$ cat config.mk
export PLATFORM = asap7
export DESIGN_NAME = adbg_jsp_apb_host
export DESIGN_NICKNAME = d
export VERILOG_FILES = /design/src/rtl/adbg_jsp_16550_pkg.sv /design/src/rtl/adbg_apb_xfer.sv /design/src/rtl/adbg_jsp_apb_host.sv
export SDC_FILE = /design/constraint.sdc
export NUM_CORES = 1
export LEC_CHECK = 0
export BUFFER_PORTS_ARGS = -buffer_cell BUFx2_ASAP7_75t_R
export CORE_MARGIN = 1.5
export CORE_UTILIZATION = 54
export CORNER = BC
export CTS_CLUSTER_SIZE = 16
export DETAILED_ROUTE_END_ITERATION = 8
export HOLD_SLACK_MARGIN = 10.0
export PLACE_DENSITY = 0.91
export SLEW_MARGIN = 0
export SYNTH_ARGS = -nofsm -noshare
export SYNTH_HDL_FRONTEND = slang
export SYNTH_SLANG_ARGS = --single-unit
$ cat constraint.sdc
# times in ps, capacitances in fF
create_clock -name PCLK -period 280 [get_ports PCLK]
set_clock_uncertainty 5 [all_clocks]
set_input_delay 56 -clock PCLK [delete_from_list [all_inputs] [get_ports PCLK]]
set_output_delay 56 -clock PCLK [all_outputs]
set_load 1 [all_outputs]
$ cat src/rtl/adbg_jsp_16550_pkg.sv
`default_nettype none
// adbg_jsp_16550_pkg: register map and bit positions of the JSP 16550-style register set.
// Rev 1.0
package adbg_jsp_16550_pkg;

  localparam logic [2:0] ADDR_RBR_THR = 3'd0;
  localparam logic [2:0] ADDR_IER     = 3'd1;
  localparam logic [2:0] ADDR_IIR_FCR = 3'd2;
  localparam logic [2:0] ADDR_LCR     = 3'd3;
  localparam logic [2:0] ADDR_LSR     = 3'd5;

  localparam int LSR_DR   = 0;
  localparam int LSR_THRE = 5;

  // 8N1 with DLAB clear; FCR value clears both FIFOs
  localparam logic [7:0] LCR_8N1       = 8'h03;
  localparam logic [7:0] FCR_CLR_FIFOS = 8'h06;

endpackage
`default_nettype wire

$ cat src/rtl/adbg_apb_xfer.sv
`default_nettype none
// adbg_apb_xfer: single-initiator APB SETUP/ACCESS engine with an ACCESS-phase timeout.
// Rev 1.0
module adbg_apb_xfer #(
  parameter int TIMEOUT = 64
) (
  input  logic       clk,
  input  logic       rst_n,
  input  logic       req,
  input  logic       we,
  input  logic [2:0] addr,
  input  logic [7:0] wdata,
  output logic       done,
  output logic       slverr,
  output logic       timeout,
  output logic [7:0] rdata,
  output logic       psel,
  output logic       penable,
  output logic       pwrite,
  output logic [2:0] paddr,
  output logic [7:0] pwdata,
  input  logic [7:0] prdata,
  input  logic       pready,
  input  logic       pslverr
);

  localparam int TCNT_W = $clog2(TIMEOUT + 1);
  localparam logic [TCNT_W-1:0] TCNT_LAST = TCNT_W'(TIMEOUT - 1);

  logic              access;
  logic [TCNT_W-1:0] tcnt;

  // req is held by the sequencer for the whole transfer; the first cycle of req is SETUP
  always_ff @(posedge clk or negedge rst_n) begin
    if (!rst_n) begin
      access <= 1'b0;
      tcnt   <= '0;
    end else if (!access) begin
      tcnt <= '0;
      if (req) access <= 1'b1;
    end else if (done || timeout) begin
      access <= 1'b0;
    end else begin
      tcnt <= tcnt + 1'b1;
    end
  end

  assign psel    = req;
  assign penable = req & access;
  assign pwrite  = req & we;
  assign paddr   = req ? addr  : 3'd0;
  assign pwdata  = req ? wdata : 8'd0;

  assign done    = penable & pready;
  assign slverr  = done & pslverr;
  assign timeout = penable & ~pready & (tcnt == TCNT_LAST);
  assign rdata   = prdata;

endmodule
`default_nettype wire

$ cat src/rtl/adbg_jsp_apb_host.sv
`default_nettype none
// adbg_jsp_apb_host: APB host that configures the JSP 16550 registers, then polls LSR
// and moves bytes between valid/ready streams and RBR/THR.  Rev 1.0
module adbg_jsp_apb_host
  import adbg_jsp_16550_pkg::*;
#(
  parameter int         POLL_DLY = 16,
  parameter int         TIMEOUT  = 64,
  parameter logic [3:0] IER_VAL  = 4'h0
) (
  input  logic       PCLK,
  input  logic       PRESETn,
  output logic       PSEL,
  output logic       PENABLE,
  output logic       PWRITE,
  output logic [2:0] PADDR,
  output logic [7:0] PWDATA,
  input  logic [7:0] PRDATA,
  input  logic       PREADY,
  input  logic       PSLVERR,
  input  logic       int_i,
  input  logic [7:0] tx_data_i,
  input  logic       tx_valid_i,
  output logic       tx_ready_o,
  output logic [7:0] rx_data_o,
  output logic       rx_valid_o,
  input  logic       rx_ready_i,
  output logic       err_o,
  input  logic       err_clr_i
);

  typedef enum logic [2:0] {
    CFG_LCR = 3'd0,
    CFG_FCR = 3'd1,
    CFG_IER = 3'd2,
    WAIT    = 3'd3,
    RD_LSR  = 3'd4,
    RD_RBR  = 3'd5,
    WR_THR  = 3'd6
  } seq_state_t;

  localparam int WAIT_W = (POLL_DLY < 1) ? 1 : $clog2(POLL_DLY + 1);
  localparam logic [WAIT_W-1:0] WAIT_LOAD = WAIT_W'(POLL_DLY);

  seq_state_t        state;
  logic              req;
  logic [WAIT_W-1:0] wait_cnt;
  logic              lsr_thre;

  logic       we;
  logic [2:0] addr;
  logic [7:0] wdata;
  logic       done, slverr, timeout;
  logic [7:0] rdata;
  logic       xfer_end, lsr_ok;

  assign xfer_end = done | timeout;
  assign lsr_ok   = done & ~slverr;

  always_comb begin
    we    = 1'b0;
    addr  = 3'd0;
    wdata = 8'd0;
    case (state)
      CFG_LCR: begin we = 1'b1; addr = ADDR_LCR;     wdata = LCR_8N1;         end
      CFG_FCR: begin we = 1'b1; addr = ADDR_IIR_FCR; wdata = FCR_CLR_FIFOS;   end
      CFG_IER: begin we = 1'b1; addr = ADDR_IER;     wdata = {4'h0, IER_VAL}; end
      RD_LSR:  addr = ADDR_LSR;
      RD_RBR:  addr = ADDR_RBR_THR;
      WR_THR:  begin we = 1'b1; addr = ADDR_RBR_THR; wdata = tx_data_i;       end
      default: ;
    endcase
  end

  // Transfer states keep req high across back-to-back transfers; WAIT is the only idle state
  always_ff @(posedge PCLK or negedge PRESETn) begin
    if (!PRESETn) begin
      state      <= CFG_LCR;
      req        <= 1'b0;
      wait_cnt   <= '0;
      lsr_thre   <= 1'b0;
      rx_data_o  <= 8'd0;
      rx_valid_o <= 1'b0;
      tx_ready_o <= 1'b0;
      err_o      <= 1'b0;
    end else begin
      tx_ready_o <= 1'b0;
      if (slverr || timeout) err_o <= 1'b1;
      else if (err_clr_i)    err_o <= 1'b0;
      if (rx_valid_o && rx_ready_i) rx_valid_o <= 1'b0;

      if (state == WAIT) begin
        if (wait_cnt == '0 || int_i) begin
          state <= RD_LSR;
          req   <= 1'b1;
        end else begin
          wait_cnt <= wait_cnt - 1'b1;
        end
      end else if (!req) begin
        req <= 1'b1;
      end else if (xfer_end) begin
        case (state)
          CFG_LCR: state <= CFG_FCR;
          CFG_FCR: state <= CFG_IER;
          RD_LSR: begin
            lsr_thre <= rdata[LSR_THRE];
            if (lsr_ok && rdata[LSR_DR] && !rx_valid_o) begin
              state <= RD_RBR;
            end else if (lsr_ok && rdata[LSR_THRE] && tx_valid_i) begin
              state <= WR_THR;
            end else begin
              state <= WAIT; req <= 1'b0; wait_cnt <= WAIT_LOAD;
            end
          end
          RD_RBR: begin
            if (lsr_ok) begin
              rx_data_o  <= rdata;
              rx_valid_o <= 1'b1;
            end
            if (done && lsr_thre && tx_valid_i) begin
              state <= WR_THR;
            end else begin
              state <= WAIT; req <= 1'b0; wait_cnt <= WAIT_LOAD;
            end
          end
          WR_THR: begin
            if (done) tx_ready_o <= 1'b1;
            state <= WAIT; req <= 1'b0; wait_cnt <= WAIT_LOAD;
          end
          default: begin
            state <= WAIT; req <= 1'b0; wait_cnt <= WAIT_LOAD;
          end
        endcase
      end
    end
  end

  adbg_apb_xfer #(.TIMEOUT(TIMEOUT)) u_xfer (
    .clk     (PCLK),
    .rst_n   (PRESETn),
    .req     (req),
    .we      (we),
    .addr    (addr),
    .wdata   (wdata),
    .done    (done),
    .slverr  (slverr),
    .timeout (timeout),
    .rdata   (rdata),
    .psel    (PSEL),
    .penable (PENABLE),
    .pwrite  (PWRITE),
    .paddr   (PADDR),
    .pwdata  (PWDATA),
    .prdata  (PRDATA),
    .pready  (PREADY),
    .pslverr (PSLVERR)
  );

endmodule
`default_nettype wire

==> summary.md, run 1 <==
| Metric | Value |
|---|---|
| Status | `completed` |
| Crit Path Max Fanout | `10` |
| Non-Filler Instances | `314` |
| DR vias/cell | `6.31` |
| Post-synth ARST share | `1.00` |
| Synth cell count leaders | `33 x INVx1, 29 x DFFASRHQNx1, 20 x AND3x1` |
| Non-Filler Cell Area, Final | `31.4 sq um` |
| Via Count | `1980` |
| Area Growth Syn to Fin | `25.0%` |
| Ratio of final minimum period to clock period | `0.911` |
| RSZ-0062 raised after global routing | `false` |
| Setup Fix Bufs, Post-CTS | `0` |
| Drt pass-1 iters | `4` |
| Worst slew pin tran | `93.1 ps` |
| I/O pin count | `49` |
| Required @ worst endpoint | `219 ps` |
| Placement Cell Area | `30.8 sq um` |
| Share of cells above drive strength 1 | `0.368` |
| Worst VDD drop | `4.75 mV` |
| Fillers | `around 270` |
| Reg area | `11.0 sq um` |
| Placed cell count | `307` |
| CP delay by family, top | `flip-flops` |
| Final net count | `just under 300` |
| Leak | `15.4 nW` |
| Post-CTS Hold Buffers | `0` |
| Slew headroom | `0.709` |
| CTS H-tree lvls | `2` |
| Congestion Overflow GR | `0` |
| Synth top area cells | `DFFASRHQNx1 44%, AND3x1 7.0%, AO21x1 6.3%` |
| Post-place setup slack | `63.3 ps` |
| Chip height | `9.82 um` |
| Final hold violation count | `0` |
| DRC viols | `0` |
| Clk Latency, worst-skew pair | `about 36 ps` |
| Root Driver | `BUFx2` |
| GPL Wtd Cong | `just over 0.5` |
| Buf/Inv on CP | `1` |
| Vias in the first global route | `1814` |
| Crit path capture type | `primary output` |
| Worst setup margin | `25.0 ps` |
| Syn Std Cell Area | `25.1 sq um` |
| Gr usage total | `0.0661` |
| Register area share after synthesis | `0.438` |
| Clock sink count | `29` |
| Initial core utilization | `0.569` |
| Port Buffer Count | `48` |
| Routed wire length | `508 um` |
| Antenna-violating nets left | `0` |
| Pins over their slew limit | `0` |
| HPWL Detailed | `405 um` |
| Worst Path Arrival | `194 ps` |
| Initial DRC count | `21` |
| Setup TNS Final | `0 ps` |
| Fmax | `3920 MHz` |
| Clk slew on worst S/H paths | `20 ps` |
| Synth top area share | `0.438` |
| WL per Instance | `1.62 um` |
| Total Die Area | `96.4 sq um` |
| Crit start category | `flop` |
| Seq cells post-synth | `29` |
| # resized after CTS | `0` |
| Deepest clock path buffer count | `2` |
| Setup violators final | `0` |
| Diodes inserted | `0` |
| Synth warn | `1` |
| PD cells | `24000 nW/um^2` |
| Pwr Total | `0.754 mW` |
| HP Class | `input pin to flop` |
| Core outline area | `44.1 sq um` |
| First-pass GRT wire length | `833 um` |
| # Max-Cap Violations | `0` |
| Area of the multi-input gates | `roughly 12 sq um` |
| Post-Syn Instances | `between 150 and 200` |
| Crit Path Category | `flop to primary output` |
| Critical-path cell list | `NOR2x1 > AND3x1 > AO32x1 > BUFx2` |
| Mean Syn Cell Area | `0.133 sq um` |
| Ys flop type | `DFFASRHQNx1` |
| Largest net degree at the start of global routing | `30` |
| Worst path max stage delay | `67 ps` |
| CP max stage cell | `DFFASRHQNx1` |
| Crit path time final | `255 ps` |
| Total CTS buffers | `5` |
| Yosys top cell by area | `DFFASRHQNx1` |
| Most frequent cell after synthesis | `INVx1` |
| CTS tree | `built` |
| Num rows | `24` |
| Cell variety after synth | `32` |
| Die X | `between 9 and 10 um` |
==> cell usage in the layout (no fill, tap or decap), types with 4 or more instances in the layout <==
cell type,synthesis,final
INVx1,33,33
OAI21x1,4,4
BUFx2,5,54
AO32x1,4,4
TIEHIx1,1,29
NAND2x1,6,6
AND2x2,15,15
XNOR2x2,4,4
AO22x1,4,4
NOR2x1,5,5
OA211x2,4,4
AND4x1,5,5
AND3x1,20,20
DFFASRHQNx1,29,29
AO21x1,18,18
OA21x2,11,11
==> final cells by class <==
cell class,count,share of cell area
repair buffers,49,0.114
multi-input cells,118,0.383
well taps,48,0.0446
tie cells,29,0.0404
flip-flops and latches,29,0.350
clock buffers,7,0.0195
inverters,34,0.0478
==> final timing paths <==
path / startpoint / end / slack (ps) / cells past startpoint
setup / recovery: state[1] / PWDATA[2] / 25 / 4
hold / removal: err_clr_i / err_o / 17 / 2
setup reg to reg: state[0] / wait_cnt[1] / 58 / 5
hold reg to reg: err_o / err_o / 34 / 1
max in group asynchronous: PRESETn / state[1] / 224 / 1
min in group asynchronous: PRESETn / u_xfer.tcnt[4] / 26 / 1
==> where the power goes <==
group	internal (mW)	switching [mW]	leakage (nW)
sequential	0.199	0.0573	3.15
combinational	0.209	0.194	11.8
clock	0.0444	0.0505	0.413
==> worst reg2reg max path, delay by kind of cell (launching register included) <==
family          cells  stage delay (ps)
compound gates      2               49
buf+inv             1               28
flops               1               65
simple gates        2               62
==> flip-flops by register name, summed over array words and instances (netlist names) <==
| register | cells |
|---|---|
| req | 1 |
| state | 3 |
| u_xfer.access | 1 |
| wait_cnt | 5 |
| u_xfer.tcnt | 7 |
| lsr_thre | 1 |
| tx_ready_o | 1 |
| rx_valid_o | 1 |
| rx_data_o | 8 |
| err_o | 1 |
==> cells by family after synthesis <==
| group | after synthesis | share of synthesized area |
|---|---|---|
| and+or+nand+nor | 62 | 0.225 |
| AOI/OAI and AO/OA | 52 | 0.228 |
| buffers and inverters | 41 | 0.0813 |
| DFF | 29 | 0.438 |
| xor gates and xnor gates | 4 | 0.0256 |
| other | 1 | 0.00174 |
==> metal layers <==
layer | track usage | up-vias | routed length (um)
M7 | 0 | - | 0
M6 | 0 | 0 | 0
M5 | 0.0205 | 0 | 16
M4 | 0.0364 | 19 | 77
M3 | 0.117 | 147 | 222
M2 | 0.151 | 1048 | 192
M1 | - | 766 | -
==> stage by stage <==
| step | hold WS, ps | utilization |
|---|---|---|
| 6_report | 16.5 | 0.712 |
| 3_5_place_dp | 33.7 | 0.698 |
| 3_3_place_gp | 33.4 | 0.698 |
| 4_1_cts | 16.3 | 0.712 |
| 5_1_grt | 14.0 | 0.712 |
| 2_1_floorplan | 32.0 | - |
No activity file was read; power rests on OpenSTA's default activity.
==> inputs of run 2 (changes only) <==
--- a/config.mk
+++ b/config.mk
@@ -5,9 +5,10 @@
 export SDC_FILE = /design/constraint.sdc
 export NUM_CORES = 1
 export LEC_CHECK = 0
+export ABC_AREA = 1
 export BUFFER_PORTS_ARGS = -buffer_cell BUFx2_ASAP7_75t_R
 export CORE_MARGIN = 1.5
-export CORE_UTILIZATION = 54
+export CORE_UTILIZATION = 55
 export CORNER = BC
 export CTS_CLUSTER_SIZE = 16
 export DETAILED_ROUTE_END_ITERATION = 8
==> summary.md, run 2 <==
| Metric | Value |
|---|---|
| Antenna-violating nets left | `0` |
| Max reg flops | `8` |
| Setup Fix Bufs, Post-CTS | `0` |
| Most frequent cell after synthesis | `INVx1` |
| Post-synth ARST share | `1.00` |
| XOR/XNOR Fraction of Synth Area | `0.0223` |
| Final hold violation count | `0` |
| Clock sink count | `29` |
| Gr usage total | `0.0630` |
| Top flop regs | `rx_data_o: 8 flops, u_xfer.tcnt: 7 flops, wait_cnt: 5 flops` |
| Clk Latency, worst-skew pair | `37 ps` |
| Syn Std Cell Area | `28.8 sq um` |
| Crit path time final | `roughly 260 ps` |
| First-pass GRT wire length | `829 um` |
| Via Count | `2021` |
| Synth top area cells | `DFFASRHQNx1 38%, NOR2x1 7.3%, INVx1 5.5%` |
| M2 GRT Util | `0.128` |
| GPL Wtd Cong | `0.511` |
| Synth top area share | `0.382` |
| Seq cells post-synth | `29` |
| RSZ-0062 raised after global routing | `false` |
| HPWL Detailed | `between 400 and 500 um` |
| Largest Register | `rx_data_o` |
| Adder-Cell Fraction of Synth Area | `0` |
| Setup violators final | `0` |
| M3 Track Usage GR | `0.129` |
| Vias in the first global route | `roughly 1.9k` |
| DRC viols | `0` |
| Fmax | `3870 MHz` |
| I/O pin count | `49` |
| WL per Instance | `1.53 um` |
| Worst VDD drop | `5.99 mV` |
| Synth warn | `1` |
| # resized after CTS | `0` |
| Drt pass-1 iters | `3` |
| Reg area | `11.0 sq um` |
| Register-to-register setup slack | `about 56 ps` |
| PD cells | `28200 nW/um^2` |
| Crit. Startpoint | `req` |
| Synth cell count leaders | `36 x INVx1, 29 x DFFASRHQNx1, 24 x NOR2x1` |
| Clk slew on worst S/H paths | `between 20 and 25 ps` |
| Ratio of final minimum period to clock period | `0.923` |
| Num rows | `26` |
| Reg2reg start | `state[2]` |
| Main combinational cell family by area after synthesis | `simple AND/OR/NAND/NOR gates` |
| Register area share after synthesis | `0.382` |
| CTS H-tree lvls | `2` |
| Chip height | `10.2 um` |
| Crit Path Max Fanout | `6` |
| Largest net degree at the start of global routing | `30` |
| Core outline area | `50.4 sq um` |
| Share of cells above drive strength 1 | `0.316` |
| Initial core utilization | `0.570` |
| CTS tree | `built` |
| Commonest cells after routing, fill and taps aside | `54 x BUFx2, 36 x INVx1, 29 x DFFASRHQNx1, 29 x TIEHIx1, 24 x NOR2x1` |
| Routed wire length | `534 um` |
| M4 usage in global routing | `0.0223` |
| HP Class | `input pin to flop` |
| Die X | `10.2 um` |
| Status | `completed` |
| Initial DRC count | `57` |
| Pins over their slew limit | `0` |
| Crit Path Category | `flop to primary output` |
| Setup TNS Final | `0 ps` |
| Ys flop type | `DFFASRHQNx1` |
| Congestion Overflow GR | `0` |
| Simple-gate portion of the synthesized area | `0.305` |
| Compound-cell area share of the yosys netlist | `0.206` |
| Area of the multi-input gates | `15.3 sq um` |
| Deepest clock path buffer count | `2` |
| Crit start category | `flop` |
| Slew headroom | `0.710` |
| Cells on worst reg2reg path | `9` |
| Final net count | `320` |
| Port Buffer Count | `48` |
| Min Hold Slack | `24.8 ps` |
| Critical R2R Capture | `state[1]` |
| CP Capture Point | `PWDATA[2]` |
| Mean Syn Cell Area | `around 0.13 sq um` |
| Root Driver | `BUFx2` |
| DR vias/cell | `approximately 5.8` |
| Leak | `17.4 nW` |
| Yosys top cell by area | `DFFASRHQNx1` |
| # Max-Cap Violations | `0` |
| Worst slew pin tran | `92.8 ps` |
| Post-CTS Hold Buffers | `0` |
| Area Growth Syn to Fin | `23.1%` |
| GRT busiest layer | `M3` |
| Fillers | `253` |
| Crit path capture type | `primary output` |
| Total Die Area | `around 100 sq um` |
| Post-Syn Instances | `215` |
| Most common cell after layout, fill and taps aside | `BUFx2` |
| Required @ worst endpoint | `approximately 220 ps` |
| Cell variety after synth | `26` |
| Total CTS buffers | `5` |
| Diodes inserted | `0` |
| Worst Path Arrival | `~200 ps` |
## run 2: routing by layer
metal / wire, um / up-vias
M4: 47 / 30
M3: 261 / 117
M6: 0 / 0
M1: - / 813
M5: 36 / 0
M2: 189 / 1061
M7: 0 / -
## run 2: through the flow
stage                     total power, mW  std cells   util  area (sq um)  setup WS [ps]
after floorplan                     0.791        243      -          30.0           72.0
after global placement              0.894        341  0.688          34.7           61.8
after detailed placement            0.904        341  0.688          34.7           59.8
after CTS                            1.00        349  0.702          35.4           20.6
after global routing                 1.04        349  0.702          35.4           12.7
final                               0.997        349  0.702          35.4           21.6
## run 2: layout make-up
| class | count | share of cell area |
|---|---|---|
| multi-input combinational | 140 | 0.433 |
| tie | 29 | 0.0358 |
| timing repair buffer | 49 | 0.101 |
| clock inverter | 1 | 0.00206 |
| clock buffer | 7 | 0.0173 |
| sequential | 29 | 0.311 |
| tap | 52 | 0.0429 |
| inverter | 42 | 0.0564 |
## run 2: worst min path at each step
stage,start,end,slack (ps),depth (start not counted)
floorplan,wait_cnt[2],wait_cnt[2],32,1
global placement,wait_cnt[2],wait_cnt[2],33,1
detailed placement,wait_cnt[2],wait_cnt[2],33,1
CTS,PRDATA[7],rx_data_o[7],24,2
global route,PRDATA[4],rx_data_o[4],22,2
finish,PRDATA[7],rx_data_o[7],25,2
## run 2: logic make-up (layout without fill, tap and decap cells)
| group | Yosys count | in the layout |
|---|---|---|
| AO/OA/AOI/OAI | 53 | 53 |
| XOR/XNOR | 4 | 4 |
| buffers and inverters | 45 | 99 |
| flip-flops | 29 | 29 |
| other | 1 | 29 |
| AND/OR/NAND/NOR | 83 | 83 |
## run 2: power breakdown
part / switching (mW) / internal [mW] / leakage [nW] / total (mW)
registers: 0.0754 / 0.233 / 3.29 / 0.308
clock network: 0.0547 / 0.0463 / 0.462 / 0.101
logic: 0.344 / 0.244 / 13.6 / 0.588
## run 2: worst max-delay path, cell delays in order, from the launching register on
cell	delay [ps]
DFFASRHQNx1	67
INVx1	30
AND3x1	30
AO32x1	19
BUFx2	14
==> inputs of run 3 (changes only) <==
--- a/config.mk
+++ b/config.mk
@@ -8,12 +8,12 @@
 export ABC_AREA = 1
 export BUFFER_PORTS_ARGS = -buffer_cell BUFx2_ASAP7_75t_R
 export CORE_MARGIN = 1.5
-export CORE_UTILIZATION = 55
+export CORE_UTILIZATION = 60
 export CORNER = BC
 export CTS_CLUSTER_SIZE = 16
 export DETAILED_ROUTE_END_ITERATION = 8
 export HOLD_SLACK_MARGIN = 10.0
-export PLACE_DENSITY = 0.91
+export PLACE_DENSITY = 0.95
 export SLEW_MARGIN = 0
 export SYNTH_ARGS = -nofsm -noshare
 export SYNTH_HDL_FRONTEND = slang
==> constraint.sdc (replaced) <==
# times in ps, capacitances in fF
create_clock -name PCLK -period 333 [get_ports PCLK]
set_clock_uncertainty 5 [all_clocks]
set_input_delay 66.6 -clock PCLK [delete_from_list [all_inputs] [get_ports PCLK]]
set_output_delay 66.6 -clock PCLK [all_outputs]
set_load 1 [all_outputs]
==> summary.md, run 3 (same netlist as run 2, synthesis figures left out) <==
| Metric | Value |
|---|---|
| Fillers | `233` |
| Setup TNS Final | `0 ps` |
| Pins over their slew limit | `0` |
| Comb power frac | `0.589` |
| RSZ-0062 raised after global routing | `false` |
| Crit. Startpoint | `req` |
| Crit Path Max Fanout | `6` |
| HPWL Detailed | `453 um` |
| DR vias/cell | `5.95` |
| Min Hold Slack | `32.5 ps` |
| Leak | `17.3 nW` |
| CTS H-tree lvls | `2` |
| Port Buffer Count | `48` |
| Fmax | `3710 MHz` |
| WL per Instance | `1.54 um` |
| Post-CTS Hold Buffers | `0` |
| CP delay by family, top | `flip-flops` |
| Status | `completed` |
| First-pass GRT wire length | `903 um` |
| Switching part of the total | `0.476` |
| DRC viols | `0` |
| Chip height | `between 9 and 10 um` |
| Top flop regs | `rx_data_o: 8 flops, u_xfer.tcnt: 7 flops, wait_cnt: 5 flops` |
| Buf/Inv on CP | `2` |
| Ratio of final minimum period to clock period | `0.809` |
| PD cells | `23700 nW/um^2` |
| CP max stage cell | `DFFASRHQNx1` |
| GPL Wtd Cong | `0.522` |
| Register-to-register setup slack | `between 90 and 100 ps` |
| Total Die Area | `98.4 sq um` |
| Slew headroom | `0.699` |
| Max reg flops | `8` |
| Root Driver | `BUFx2` |
| Flop pwr share | `0.311` |
| CTS tree | `built` |
| Stages on worst setup path | `4` |
| Crit path capture type | `primary output` |
| Total CTS buffers | `5` |
| Highest layer used for signal routing | `M5` |
| WL M2 | `about 190 um` |
| Final hold violation count | `0` |
| Routed wl M4 | `~60 um` |
| Diodes inserted | `0` |
| Drt pass-1 iters | `3` |
| Crit start category | `flop` |
| Required @ worst endpoint | `261 ps` |
| Area Growth Syn to Fin | `22.6%` |
| Reg area | `11.0 sq um` |
| CP Capture Point | `PWDATA[2]` |
| Largest net degree at the start of global routing | `30` |
| Reg2reg start | `req` |
| Final net count | `319` |
| Most common cell after layout, fill and taps aside | `BUFx2` |
| Crit path time final | `between 200 and 300 ps` |
| Worst Path Arrival | `198 ps` |
| Via Count | `2060` |
| Initial core utilization | `0.621` |
| Worst path max stage delay | `67 ps` |
| Critical-path cell list | `INVx1 > AND3x1 > AO32x1 > BUFx2` |
| Critical R2R Capture | `u_xfer.tcnt[2]` |
| Area of the multi-input gates | `~15 sq um` |
| # resized after CTS | `0` |
| Core outline area | `between 40 and 50 sq um` |
| Die X | `9.92 um` |
| Share of cells above drive strength 1 | `0.314` |
| Worst VDD drop | `4.46 mV` |
| M3 routed WL | `258 um` |
| I/O pin count | `49` |
| Congestion Overflow GR | `0` |
| # Max-Cap Violations | `0` |
| Clk slew on worst S/H paths | `approximately 20 ps` |
| Initial DRC count | `49` |
| Int Power | `0.438 mW` |
| Commonest cells after routing, fill and taps aside | `54 x BUFx2, 36 x INVx1, 29 x DFFASRHQNx1, 29 x TIEHIx1, 24 x NOR2x1` |
| HP Class | `flop to flop` |
| Clk pwr share | `0.100` |
| Gr usage total | `0.0705` |
| Largest Register | `rx_data_o` |
| Clk Latency, worst-skew pair | `37 ps` |
| Switching pwr | `0.398 mW` |
| Vias in the first global route | `1990` |
| Setup violators final | `0` |
| Crit Path Category | `flop to primary output` |
| Routed wire length | `533 um` |
| Deepest clock path buffer count | `2` |
| Antenna-violating nets left | `0` |
| Clock sink count | `29` |
| Setup Fix Bufs, Post-CTS | `0` |
| Cells on worst reg2reg path | `6` |
| Num rows | `25` |
| Worst slew pin tran | `96.4 ps` |
[run 3: power by group through the flow]
stage | clock (mW) | combinational [mW] | sequential [mW]
2_1_floorplan | 0 | 0.411 | 0.254
3_3_place_gp | 0 | 0.488 | 0.261
3_5_place_dp | 0 | 0.494 | 0.263
4_1_cts | 0.0842 | 0.495 | 0.260
5_1_grt | 0.0883 | 0.517 | 0.264
6_report | 0.0838 | 0.492 | 0.260
[run 3: metrics by stage]
step	std cells	area [sq um]	utilization	power [mW]	setup WS, ps
3_3_place_gp	338	34.6	0.746	0.749	106
6_report	346	35.2	0.761	0.836	63.6
4_1_cts	346	35.2	0.761	0.839	64.9
3_5_place_dp	338	34.6	0.746	0.758	100
2_1_floorplan	243	30.0	-	0.665	125
5_1_grt	346	35.2	0.761	0.869	58.0
[run 3: per-layer routing]
layer | vias up | track usage
M7 | - | 0
M5 | 0 | 0.0264
M3 | 122 | 0.144
M1 | 811 | -
M6 | 0 | 0
M4 | 29 | 0.0300
M2 | 1098 | 0.143
[run 3: worst min path at each step]
stage | cells after the start | start | end | slack [ps]
2_1_floorplan | 1 | wait_cnt[2] | wait_cnt[2] | 32
3_3_place_gp | 1 | wait_cnt[2] | wait_cnt[2] | 33
3_5_place_dp | 1 | wait_cnt[2] | wait_cnt[2] | 33
4_1_cts | 1 | wait_cnt[2] | wait_cnt[2] | 33
5_1_grt | 1 | wait_cnt[2] | wait_cnt[2] | 34
6_report | 1 | wait_cnt[2] | wait_cnt[2] | 33
[run 3: layout make-up]
class | instances | share of cell area
sequential | 29 | 0.312
clock inverter | 1 | 0.00207
timing repair buffer | 48 | 0.0993
inverter | 42 | 0.0567
clock buffer | 7 | 0.0174
tie | 29 | 0.0360
multi-input combinational | 140 | 0.435
tap | 50 | 0.0414
[run 3: worst register-to-register path, stage by stage (launching register included)]
cell and delay (ps):
DFFASRHQNx1 67, NOR2x2 27, NAND2x2 18, INVx1 12, AOI21x1 44, NAND2x2 33
OAI22x1 16
